File: config.mk
export PLATFORM = ihp-sg13g2
export DESIGN_NAME = if_id_stage
export DESIGN_NICKNAME = d
export VERILOG_FILES = /design/src/rtl/if_id_stage_pkg.sv /design/src/rtl/if_skid_buffer.sv /design/src/rtl/if_id_stage.sv
export SDC_FILE = /design/constraint.sdc
export NUM_CORES = 1
export LEC_CHECK = 0
export ABC_AREA = 1
export BUFFER_PORTS_ARGS = -buffer_cell sg13g2_buf_4
export CORE_UTILIZATION = 50
export CTS_BUF_LIST = sg13g2_buf_4
export CTS_CLUSTER_SIZE = 7
export DETAILED_ROUTE_END_ITERATION = 8
export PLACE_DENSITY = 0.79
export SETUP_SLACK_MARGIN = 0.02
export SLEW_MARGIN = 20
export SYNTH_ARGS = -nofsm -noshare
export SYNTH_HDL_FRONTEND = slang
export SYNTH_SLANG_ARGS = --single-unit
export TNS_END_PERCENT = 5
File: constraint.sdc
create_clock -name clk -period 3.1 [get_ports clk]
set_clock_uncertainty 0.05 [all_clocks]
set_input_delay 0.155 -clock clk [delete_from_list [all_inputs] [get_ports clk]]
set_output_delay 0.155 -clock clk [all_outputs]
set_load 0.05 [all_outputs]
File: src/rtl/if_id_stage_pkg.sv
// Shared definitions for the fetch stage: FSM encoding, NOP word,
// instruction field positions and the PC increment helper.
package if_id_stage_pkg;

  typedef enum logic [0:0] {
    FETCH = 1'b0,
    HOLD  = 1'b1
  } fetch_state_e;

  localparam logic [31:0] NOP_ENCODING = 32'h0000_0000;

  localparam int RS_MSB = 25;
  localparam int RS_LSB = 21;
  localparam int RT_MSB = 20;
  localparam int RT_LSB = 16;

  localparam logic [31:0] PC_STEP = 32'd4;

  // Sequential PC; the add wraps naturally modulo 2^32.
  function automatic logic [31:0] next_pc(input logic [31:0] pc);
    return pc + PC_STEP;
  endfunction

endpackage

File: src/rtl/if_skid_buffer.sv
// One-entry data+valid register that parks a fetched word while the
// pipeline is stalled. Clear wins over load.
module if_skid_buffer #(
  parameter int WIDTH = 32
) (
  input  logic             clk,
  input  logic             rst,
  input  logic             load,
  input  logic             clear,
  input  logic [WIDTH-1:0] load_data,
  output logic [WIDTH-1:0] data,
  output logic             valid
);

  // Capture on load, drop on clear, otherwise keep the parked word.
  always_ff @(posedge clk or posedge rst) begin
    if (rst) begin
      data  <= '0;
      valid <= 1'b0;
    end else if (clear) begin
      data  <= '0;
      valid <= 1'b0;
    end else if (load) begin
      data  <= load_data;
      valid <= 1'b1;
    end
  end

endmodule

File: src/rtl/if_id_stage.sv
// Instruction fetch stage with IF/ID pipeline register. Fetches at PC,
// parks a returned word in a skid buffer when the pipeline stalls, and
// redirects/flushes on a taken branch.
module if_id_stage
  import if_id_stage_pkg::*;
#(
  parameter logic [31:0] RESET_PC  = 32'h0000_0000,
  parameter logic [31:0] NOP_INSTR = NOP_ENCODING
) (
  input  logic        clk,
  input  logic        rst,
  input  logic        PCWrite,
  input  logic        IF_ID_Write,
  input  logic        Branch,
  input  logic [31:0] BranchAddr,
  output logic        imem_req,
  output logic [31:0] imem_addr,
  input  logic        imem_ready,
  input  logic [31:0] imem_rdata,
  output logic [31:0] PC,
  output logic [31:0] IF_ID_PC4,
  output logic [31:0] IF_ID_Instr,
  output logic        IF_ID_Valid,
  output logic [4:0]  IF_ID_RsAddr,
  output logic [4:0]  IF_ID_RtAddr
);

  fetch_state_e state_q, state_d;
  logic [31:0]  pc_q, pc_d;
  logic [31:0]  instr_q, instr_d;
  logic [31:0]  pc4_q, pc4_d;
  logic         valid_q, valid_d;

  logic         stall;
  logic [31:0]  pc_plus4;
  logic         skid_load;
  logic         skid_clear;
  logic [31:0]  skid_data;
  logic         skid_valid;

  assign stall    = IF_ID_Write | ~PCWrite;
  assign pc_plus4 = next_pc(pc_q);

  if_skid_buffer #(
    .WIDTH(32)
  ) u_skid (
    .clk       (clk),
    .rst       (rst),
    .load      (skid_load),
    .clear     (skid_clear),
    .load_data (imem_rdata),
    .data      (skid_data),
    .valid     (skid_valid)
  );

  // State, PC and IF/ID register; everything returns to its reset value at once.
  always_ff @(posedge clk or posedge rst) begin
    if (rst) begin
      state_q <= FETCH;
      pc_q    <= RESET_PC;
      instr_q <= NOP_INSTR;
      pc4_q   <= 32'h0000_0000;
      valid_q <= 1'b0;
    end else begin
      state_q <= state_d;
      pc_q    <= pc_d;
      instr_q <= instr_d;
      pc4_q   <= pc4_d;
      valid_q <= valid_d;
    end
  end

  // Next-state logic: branch flush beats stall, stall beats normal fetch.
  always_comb begin
    state_d    = state_q;
    pc_d       = pc_q;
    instr_d    = instr_q;
    pc4_d      = pc4_q;
    valid_d    = valid_q;
    skid_load  = 1'b0;
    skid_clear = 1'b0;

    if (Branch) begin
      pc_d       = BranchAddr;
      instr_d    = NOP_INSTR;
      valid_d    = 1'b0;
      skid_clear = 1'b1;
      state_d    = FETCH;
    end else begin
      case (state_q)
        FETCH: begin
          if (imem_ready) begin
            if (stall) begin
              skid_load = 1'b1;
              state_d   = HOLD;
            end else begin
              instr_d = imem_rdata;
              pc4_d   = pc_plus4;
              valid_d = 1'b1;
              pc_d    = pc_plus4;
            end
          end else if (!stall) begin
            instr_d = NOP_INSTR;
            valid_d = 1'b0;
          end
        end
        HOLD: begin
          if (!stall) begin
            instr_d    = skid_data;
            pc4_d      = pc_plus4;
            valid_d    = skid_valid;
            pc_d       = pc_plus4;
            skid_clear = 1'b1;
            state_d    = FETCH;
          end
        end
        default: state_d = FETCH;
      endcase
    end
  end

  // Request only from FETCH, and never while reset is held.
  assign imem_req  = (state_q == FETCH) && !rst;
  assign imem_addr = pc_q;

  assign PC           = pc_q;
  assign IF_ID_PC4    = pc4_q;
  assign IF_ID_Instr  = instr_q;
  assign IF_ID_Valid  = valid_q;
  assign IF_ID_RsAddr = instr_q[RS_MSB:RS_LSB];
  assign IF_ID_RtAddr = instr_q[RT_MSB:RT_LSB];

endmodule

==> results of run 1 <==
==> per-stage QoR <==
stage	std cells	utilization
after floorplan	700	-
after global placement	898	0.656
after detailed placement	898	0.656
after CTS	1017	0.742
after global routing	1017	0.742
final	1017	0.742
==> final timing paths <==
path	from	to	slack (ns)
max in group asynchronous	rst	IF_ID_PC4[17]$_DFFE_PP0P_	1.93
min reg2reg	IF_ID_Instr[0]$_DFFE_PP0P_	IF_ID_Instr[0]$_DFFE_PP0P_	0.25
min	Branch	PC[21]$_DFFE_PP0P_	0.02
max reg2reg	PC[3]$_DFFE_PP0P_	IF_ID_PC4[30]$_DFFE_PP0P_	0.58
min in group asynchronous	rst	IF_ID_Instr[29]$_DFFE_PP0P_	0.08
max	PC[3]$_DFFE_PP0P_	IF_ID_PC4[30]$_DFFE_PP0P_	0.58
==> registers in the layout, indices dropped and copies added, names as in the netlist <==
name / count
IF_ID_Instr: 32
IF_ID_PC4: 32
PC: 32
u_skid.data: 32
IF_ID_Valid: 1
state_q: 1
u_skid.valid: 1
==> per-layer routing <==
metal	track usage	wire length (microns)
Metal5	0	12
Metal2	0.272	14300
Metal4	0.00200	754
Metal3	0.165	11900
==> report_power, final <==
group / internal (uW) / switching [uW]
clock: 578 / 438
combinational: 360 / 566
sequential: 2500 / 94.8
==> final cells by class <==
cell class	count	area (sq um)
clock buffers	49	711
clock inverters	3	16.3
fillers	888	5490
inverters	93	506
multi-input cells	397	3470
flip-flops and latches	131	6420
repair buffers	344	4620
==> kinds of logic (layout without fill, tap and decap cells) <==
logic type,count (synthesis),in the layout,synth area share
mux,1,1,0.00165
compound gates,146,146,0.127
buf+inv,172,489,0.101
flops,131,131,0.584
simple gates,248,248,0.185
xor+xnor,2,2,0.00264
==> worst reg2reg max path, stage delays in order, from the launching register on <==
cell	delay [ns]
dfrbpq_1	0.24
nand2_2	0.11
nor3_2	0.10
nand4_1	0.22
nor3_2	0.13
nand4_1	0.25
nor3_2	0.18
nand4_1	0.34
nor3_2	0.15
nand3_1	0.22
nor2_2	0.13
nand2_1	0.08
nand2b_2	0.03
nand3_1	0.10
o21ai_1	0.06
==> placed cells by master, fill, tap and decap left out, drive strengths merged <==
| master | instances |
|---|---|
| nand2b | 15 |
| a21oi | 12 |
| buf | 326 |
| and2 | 1 |
| nand3b | 1 |
| inv | 96 |
| a21o | 1 |
| nand2 | 153 |
| nor2b | 1 |
| mux2 | 1 |
| nor3 | 8 |
| xnor2 | 2 |
| dfrbpq | 131 |
| nor2 | 15 |
| o21ai | 97 |
| a22oi | 36 |
| dlygate4sd3 | 67 |
| nand4 | 3 |
| nand3 | 51 |
==> what timing repair did <==
action,in CTS,in global routing
setup buffers,0,0
endpoints found under the hold margin,97,0
hold buffers,67,0
endpoints found under the setup margin,0,0
resized for setup,0,0
==> summary.txt, run 1 <==
Routing
  • Average vias per placed instance: roughly 5.7
  • Detailed-route via count: 5779
  • 1st-pass router iterations: 4
  • Wirelength per Cell: 26.6 microns
  • Final routed DRC violation total: 0
  • Post-DRT Antenna Nets: 0
  • Routed WL: between 20000 and 30000 microns
  • Iteration-0 DRC Markers: 292

Timing
  • Setup TNS: 0 ns
  • Final hold vios: 0
  • RSZ-0062 raised after global routing: false
  • Slew Limit Fails: 0
  • Setup ws final: ~0.58 ns
  • Worst-Margin Slew: 0.381 ns
  • Relative slew margins: 0.848
  • Hold slack: 0.0235 ns
  • Max-fanout violation count: 1
  • Minimum clock period: between 2 and 3 ns
  • Fmax: 398 MHz
  • Final Cycle Share: 0.811
  • Setup Viol. Count Final: 0

Setup path
  • Bufs and invs on worst path: 0
  • Crit path DAT: between 2 and 3 ns
  • Crit path required time: 3.30 ns
  • Crit path cell chain: nand2_2 -> nor3_2 -> nand4_1 -> nor3_2 -> nand4_1 -> nor3_2 -> nand4_1 -> nor3_2 -> nand3_1 -> nor2_2 -> nand2_1 -> nand2b_2 -> nand3_1 -> o21ai_1
  • Worst Reg2Reg Path Length in Cells: 14
  • Type of origin of the critical path: register
  • Worst path top cell family by delay: simple AND/OR/NAND/NOR gates
  • CP max stage cell: nand4_1
  • Endpoint class of the critical path: register
  • CP Max Fanout: 5
  • Stages on worst setup path: 14
  • CP Class: register to register
  • Most frequent CP cell: nor3_2
  • CP max stage delay: 0.34 ns

Pwr
  • Tot Pwr: 4540 uW
  • Lkg Pwr: 0.490 uW
  • Worst vdd ir: 2.52 mV
  • PwrDens: between 200 and 300 mW/mm^2

Clocking
  • CTS Buf Count: 49
  • H-tree depth: 5
  • Clock tree buffer depth: 3
  • CTS tree: done
  • Sink Count: 131
  • CTS clk-pin slew, worst paths: around 0.040 ns
  • Worst-Skew Late Latency: 0.38 ns
  • Root buffer cell: buf_4

Logic synthesis
  • Syn Inst Count: 700
  • Mapped Nets: 770
  • Share of the synthesized area in the top cell type: 0.584
  • Sequential share of the synthesized area: 0.584
  • FF+latch count, synth: 131
  • Avg Synthesized Cell Area: roughly 16 sq um
  • Top-count cell post-synth: nand2_1
  • Primary FF master, synth: dfrbpq_1
  • Synth area leader: dfrbpq_1
  • Synthesized area: 0.0110 sq mm
  • Distinct cells, synth: 24
  • Synth top area cells: dfrbpq_1, nand2_1, o21ai_1
  • Top post-synthesis cells by count: nand2_1, dfrbpq_1, o21ai_1, inv_1, buf_1
  • Synth warn: 1

Placement
  • Dpl cell area: 0.0139 sq mm
  • Hpwl dp: 20300 microns
  • Post-Place Worst Slack: about 0.59 ns
  • Routability cong.: between 0.6 and 0.7
  • Number of port buffers: 209

Die
  • Die width: 183 microns
  • Initial Util: 0.518
  • Core ar.: 0.0212 sq mm
  • DIE HEIGHT: 183 microns
  • Tapcell count: 0
  • Cell Rows: 38
  • Die area: 0.0336 sq mm
  • I/O pin count: 210

Min path
  • Hold path cells: 4
  • Hold Path Class: input port to register

GRT
  • Gr usage total: 0.107
  • Largest net degree at the start of global routing: 17
  • Vias in the first global route: 5959
  • Initial antenna violation count: 0
  • Gr ovfl total: 0
  • First-pass GRT wire length: 41500 microns

Finish
  • Nets: 1086
  • Layout area overhead: 43.2%
  • Diodes inserted: 0
  • Share of layout cells above drive strength 1: 0.269
  • Design Area, Final: 0.0157 sq mm

Outcome
  • Violated checks: fanout limit
  • Outcome: finished, violations left

Job
  • MaxCap Viol Count: 0
Note: power is estimated with default switching activity, not from simulation.
==> run 2: changes to the inputs <==
clock period = 2.4 ns   (was 3.1 ns; I/O delays follow)
==> run 2 against run 1 <==
The flow still finishes with violations (fanout limit). Clock power up 31%. Highest routed layer is now Metal4. Worst hold slack improved by 0.015 ns. Combinational power up 29%. Critical path depth is 2 higher. First-iteration DRC count rose by 30%. Critical endpoint unchanged. Sequential share of layout area fell by 0.35 points. Utilization increased by 0.64 points. Largest power group unchanged. Routed wire length is 4.4% higher. Fmax rose by 15%.
==> summary.txt, run 2 (same netlist as run 1, synthesis figures left out) <==
Outcome
  • Outcome: finished, violations left
  • Violated checks: fanout limit

Timing
  • Slew Limit Fails: 0 (unchanged)
  • Setup Viol. Count Final: 0 (unchanged)
  • Worst-Margin Slew: 0.355 ns (-0.0266 ns)
  • Setup ws final: 0.221 ns (-0.364 ns)
  • Setup TNS: 0 ns (unchanged)
  • Relative slew margins: 0.858 (+0.0106)
  • Fmax: 459 MHz (+15%)
  • RSZ-0062 raised after global routing: false
  • Final hold vios: 0 (unchanged)
  • Final Cycle Share: 0.908 (+0.0968)
  • Minimum clock period: 2.18 ns (-0.336 ns)
  • Max-fanout violation count: 1 (unchanged)
  • Hold slack: 0.0386 ns (+0.0151 ns)

Min path
  • Hold path cells: 4 (unchanged)
  • Hold Path Class: input port to register
  • WHS Endpoint: IF_ID_Instr[21]$_DFFE_PP0P_
  • Hold_sp: IF_ID_Write

Placement
  • Hpwl dp: 20500 microns (+0.77%)
  • Number of port buffers: 209 (unchanged)
  • Routability cong.: 0.603 (-0.68%)
  • Post-Place Worst Slack: 0.0172 ns (-0.574 ns)

Routing
  • Wirelength per Cell: 27.4 microns (+3.1%)
  • Metal4 wire length: 479 microns (-36%)
  • Routed WL: 28200 microns (+4.4%)
  • 1st-pass router iterations: 4 (unchanged)
  • Metal2 Wirelength: 15400 microns (+7.5%)
  • Post-DRT Antenna Nets: 0 (unchanged)
  • Average vias per placed instance: 5.73 (+0.87%)
  • Iteration-0 DRC Markers: 379 (+30%)
  • Metal3 WL post-DR: 12300 microns (+3.4%)
  • Detailed-route via count: 5904 (+2.2%)
  • Final routed DRC violation total: 0 (unchanged)

Setup path
  • Type of origin of the critical path: register
  • Crit path DAT: 2.38 ns (-0.33 ns)
  • Endpoint class of the critical path: register
  • Crit path required time: 2.60 ns (-0.70 ns)
  • CP Class: register to register
  • CP Max Fanout: 5 (unchanged)
  • R2R setup slack: 0.22 ns (-0.36 ns)
  • Worst Reg2Reg Path Length in Cells: 16 (+2)
  • Crit path from: PC[2]$_DFFE_PP0P_
  • RR Endpoint: IF_ID_PC4[30]$_DFFE_PP0P_
  • Reg2reg start: PC[2]$_DFFE_PP0P_

Clocking
  • Clock tree buffer depth: 3 (unchanged)
  • CTS clk-pin slew, worst paths: 0.04 ns (about the same)
  • Root buffer cell: buf_4
  • H-tree depth: 5 (unchanged)
  • Number of gates resized after cts: 0 (unchanged)
  • CTS tree: done
  • CTS Buf Count: 49 (unchanged)
  • Worst-Skew Late Latency: 0.39 ns (about the same)
  • Sink Count: 131 (unchanged)

Die
  • Die area: 0.0336 sq mm (unchanged)
  • Cell Rows: 38 (unchanged)
  • Initial Util: 0.518 (unchanged)
  • Tapcell count: 0 (unchanged)
  • I/O pin count: 210 (unchanged)
  • Die width: 183 microns (unchanged)
  • DIE HEIGHT: 183 microns (unchanged)
  • Core ar.: 0.0212 sq mm (unchanged)

Pwr
  • PwrDens: 372 mW/mm^2 (+29%)
  • Worst vdd ir: 6.48 mV (+160%)
  • Lkg Pwr: 0.482 uW (-1.6%)

GRT
  • Vias in the first global route: 6115 (+2.6%)
  • Initial antenna violation count: 0 (unchanged)
  • Gr ovfl total: 0 (unchanged)
  • Gr usage total: 0.112 (+0.00550)
  • First-pass GRT wire length: 43400 microns (+4.6%)
  • Largest net degree at the start of global routing: 17 (unchanged)

Finish
  • Share of layout cells above drive strength 1: 0.268 (-0.00146)
  • Commonest non-fill, non-tap cell in the layout: buf_4
  • Most frequent cells in the layout: buf_4, nand2_1, dfrbpq_1
  • Nets: 1099 (+1.2%)
  • Diodes inserted: 0 (unchanged)
  • Fillers: 885 (-0.34%)
  • Layout area overhead: 44.4%

Job
  • MaxCap Viol Count: 0 (unchanged)
==> run 2: where the power goes <==
group          switching (uW)  internal [uW]
combinational             736            468
sequential                123           3230
clock                     597            747
==> run 2: worst max-delay path, stage by stage (launching register included) <==
cell      delay, ns
dfrbpq_1       0.24
nand2_2        0.11
nor3_2         0.12
nand4_1        0.15
nor3_2         0.13
nand4_1        0.20
nor3_2         0.17
nand4_1        0.15
buf_4          0.11
nor3_2         0.08
nand3_1        0.09
buf_4          0.11
nor2_2         0.08
nand2_1        0.08
nand2b_2       0.04
nand3_1        0.09
o21ai_1        0.06
==> run 2: cell type report <==
type,count,area (sq um),share of cell area
inverter,93,508,0.0320
clock inverter,3,16.3,0.00103
timing repair buffer,357,4760,0.300
clock buffer,49,711,0.0448
multi-input combinational,397,3470,0.219
sequential,131,6420,0.404
==> run 2: metrics by stage <==
stage | cell area (sq um) | utilization | cells | total power (uW)
floorplan | 11000 | - | 700 | 4020
global placement | 14000 | 0.657 | 903 | 4480
detailed placement | 14000 | 0.657 | 903 | 4500
CTS | 15900 | 0.747 | 1027 | 5890
global route | 15900 | 0.748 | 1030 | 6090
finish | 15900 | 0.748 | 1030 | 5900
==> run 2: per-layer routing <==
layer   part of all wire  track usage  vias up
Metal1                 -            -     2994
Metal2              0.55        0.293     2779
Metal3              0.44        0.169      131
Metal4             0.017     0.000801        0
Metal5                 0            0        -
==> run 2: how the worst max path moves through the flow <==
stage                                end  cells past startpoint
6_report       IF_ID_PC4[30]$_DFFE_PP0P_                     16
5_1_grt        IF_ID_PC4[30]$_DFFE_PP0P_                     16
4_1_cts        IF_ID_PC4[30]$_DFFE_PP0P_                     15
3_5_place_dp   IF_ID_PC4[30]$_DFFE_PP0P_                     14
3_3_place_gp          PC[28]$_DFFE_PP0P_                     14
2_1_floorplan         PC[28]$_DFFE_PP0P_                     15
==> run 2: what timing repair did <==
action / 4_1_cts / 5_1_grt
pin swaps: 1 / 0
setup endpoints to repair: 7 / 12
cloned: 0 / 0
hold buffers: 70 / 0
endpoints found under the hold margin: 99 / 0
setup buffers: 2 / 3
==> run 3: changes to the inputs <==
REMOVE_ABC_BUFFERS = 1   (was not set)
==> run 3 against run 2 <==
The flow still finishes with violations (fanout limit). Clock power about the same. Die area unchanged. Cell count decreased by 1.1%. Global-route usage about the same. Worst hold slack got worse by 0.0078 ns. Combinational power about the same. Critical path depth unchanged. Largest cell class unchanged.
==> summary.txt, run 3 (same netlist as run 1, synthesis figures left out) <==
Clocking
  • Root buffer cell: buf_4
  • Clock tree buffer depth: 3 (unchanged)
  • Worst-Skew Late Latency: 0.38 ns (about the same)
  • H-tree depth: 5 (unchanged)
  • Sink Count: 131 (unchanged)
  • CTS tree: done
  • CTS Buf Count: 49 (unchanged)
  • CTS clk-pin slew, worst paths: 0.04 ns (about the same)

Pwr
  • PwrDens: 373 mW/mm^2 (+0.52%)
  • Switching share of total power: 0.246 (-0.000968)
  • Sequential power share: 0.569 (about the same)
  • NetSw: 1450 uW (-0.63%)
  • Clock power share: 0.226 (-0.002)
  • Worst vdd ir: 8.40 mV (+30%)
  • Logic pwr share: 0.205 (about the same)
  • Cell Int Power: 4440 uW (-0.11%)
  • Lkg Pwr: 0.489 uW (+1.5%)

Routing
  • Post-DRT Antenna Nets: 0 (unchanged)
  • Average vias per placed instance: 5.79 (+1.1%)
  • 1st-pass router iterations: 4 (unchanged)
  • Final routed DRC violation total: 0 (unchanged)
  • Iteration-0 DRC Markers: 338 (-11%)
  • Detailed-route via count: 5903 (-0.017%)
  • Wirelength per Cell: 27.5 microns (+0.62%)
  • Routed WL: 28100 microns (-0.45%)

Finish
  • Layout area overhead: 43.3%
  • Nets: 1088 (-1.0%)
  • Fillers: 875 (-1.1%)
  • Design Area, Final: 0.0158 sq mm (-0.75%)
  • Most frequent cells in the layout: buf_4, nand2_1, dfrbpq_1
  • Diodes inserted: 0 (unchanged)
  • FF+latch area: 0.00642 sq mm (unchanged)
  • Multi-input logic area: 0.00347 sq mm (unchanged)
  • Commonest non-fill, non-tap cell in the layout: buf_4
  • Share of layout cells above drive strength 1: 0.269 (+0.000930)

Timing
  • Max-fanout violation count: 1 (unchanged)
  • Relative slew margins: 0.843 (-0.0156)
  • Slew Limit Fails: 0 (unchanged)
  • RSZ-0062 raised after global routing: false
  • Setup Viol. Count Final: 0 (unchanged)
  • Minimum clock period: 2.18 ns (-0.000154 ns)
  • Hold slack: 0.0308 ns (-0.00776 ns)
  • Final hold vios: 0 (unchanged)
  • Final Cycle Share: 0.908 (about the same)
  • Fmax: 459 MHz (about the same)
  • Worst-Margin Slew: 0.394 ns (+0.0390 ns)

Setup path
  • CP Class: register to register
  • R2R setup slack: 0.22 ns (about the same)
  • Crit path DAT: 2.37 ns (about the same)
  • Reg2reg start: PC[2]$_DFFE_PP0P_
  • Endpoint class of the critical path: register
  • Type of origin of the critical path: register
  • Crit path from: PC[2]$_DFFE_PP0P_
  • RR Endpoint: IF_ID_PC4[30]$_DFFE_PP0P_
  • CP Max Fanout: 5 (unchanged)
  • Crit path to: IF_ID_PC4[30]$_DFFE_PP0P_
  • Worst Reg2Reg Path Length in Cells: 16 (unchanged)
  • Crit path required time: 2.59 ns (about the same)

GRT
  • Vias in the first global route: 6130 (+0.25%)
  • Initial antenna violation count: 0 (unchanged)
  • Largest net degree at the start of global routing: 17 (unchanged)
  • Gr ovfl total: 0 (unchanged)
  • First-pass GRT wire length: 43100 microns (-0.68%)
  • Gr usage total: 0.112 (-0.000409)

Die
  • Die width: 183 microns (unchanged)
  • Cell Rows: 38 (unchanged)
  • I/O pin count: 210 (unchanged)
  • DIE HEIGHT: 183 microns (unchanged)
  • Tapcell count: 0 (unchanged)
  • Initial Util: 0.518 (unchanged)
  • Die area: 0.0336 sq mm (unchanged)
  • Core ar.: 0.0212 sq mm (unchanged)

Outcome
  • Outcome: finished, violations left
  • Violated checks: fanout limit

Placement
  • Number of port buffers: 209 (unchanged)
  • Routability cong.: 0.556 (-7.8%)
  • Hpwl dp: 20600 microns (+0.55%)
  • Dpl cell area: 0.0139 sq mm (-0.29%)

Min path
  • Hold Path Class: input port to asynchronous set/reset pin

Job
  • MaxCap Viol Count: 0 (unchanged)
[run 3: per-stage QoR]
step / total power (uW) / instances / util / setup slack (ns) / TNS [ns]
floorplan: 4000 / 621 / - / -0.217 / -29.05
global placement: 4480 / 898 / 0.656 / 0.158 / 0
detailed placement: 4510 / 898 / 0.656 / 0.0647 / 0
CTS: 5880 / 1016 / 0.741 / 0.0245 / 0
global route: 6070 / 1019 / 0.742 / 0.0403 / 0
finish: 5890 / 1019 / 0.742 / 0.221 / 0
[run 3: what timing repair did]
item                       4_1_cts  5_1_grt
hold buffers                    66        0
resized for setup                0        0
hold endpoints to repair        97        0
setup buffers                    0        3
setup endpoints to repair        0       16
[run 3: power groups by stage]
stage,Clock (uW),Combinational (uW),Sequential (uW)
finish,1330,1210,3350
global route,1430,1280,3370
CTS,1330,1200,3350
detailed placement,0,1130,3380
global placement,0,1120,3370
floorplan,0,217,3780
[run 3: area by class of cell]
type,count,share of cell area
inverter,93,0.0321
multi-input combinational,397,0.220
clock inverter,3,0.00104
timing repair buffer,346,0.294
clock buffer,49,0.0451
sequential,131,0.407
[run 3: critical path, stage by stage (launching register included)]
cell	delay, ns
dfrbpq_1	0.24
nand2_2	0.10
nor3_2	0.10
nand4_1	0.15
nor3_2	0.11
nand4_1	0.19
nor3_2	0.16
nand4_1	0.15
buf_4	0.11
nor3_2	0.08
nand3_1	0.11
buf_4	0.11
nor2_2	0.08
nand2_1	0.09
nand2b_2	0.04
nand3_1	0.10
o21ai_1	0.06
[run 3: how the worst min path moves through the flow]
stage / from / end
6_report: rst / IF_ID_PC4[23]$_DFFE_PP0P_
5_1_grt: rst / IF_ID_PC4[23]$_DFFE_PP0P_
4_1_cts: rst / IF_ID_PC4[23]$_DFFE_PP0P_
3_5_place_dp: IF_ID_Instr[29]$_DFFE_PP0P_ / IF_ID_Instr[29]$_DFFE_PP0P_
3_3_place_gp: IF_ID_Instr[14]$_DFFE_PP0P_ / IF_ID_Instr[14]$_DFFE_PP0P_
2_1_floorplan: Branch / PC[0]$_DFFE_PP0P_
[run 3: layer usage]
layer | vias to the layer above | global-route usage | wire, microns
Metal5 | - | 0 | 0
Metal1 | 2973 | - | -
Metal3 | 172 | 0.174 | 12600
Metal2 | 2758 | 0.281 | 14300
Metal4 | 0 | 0.00534 | 1150
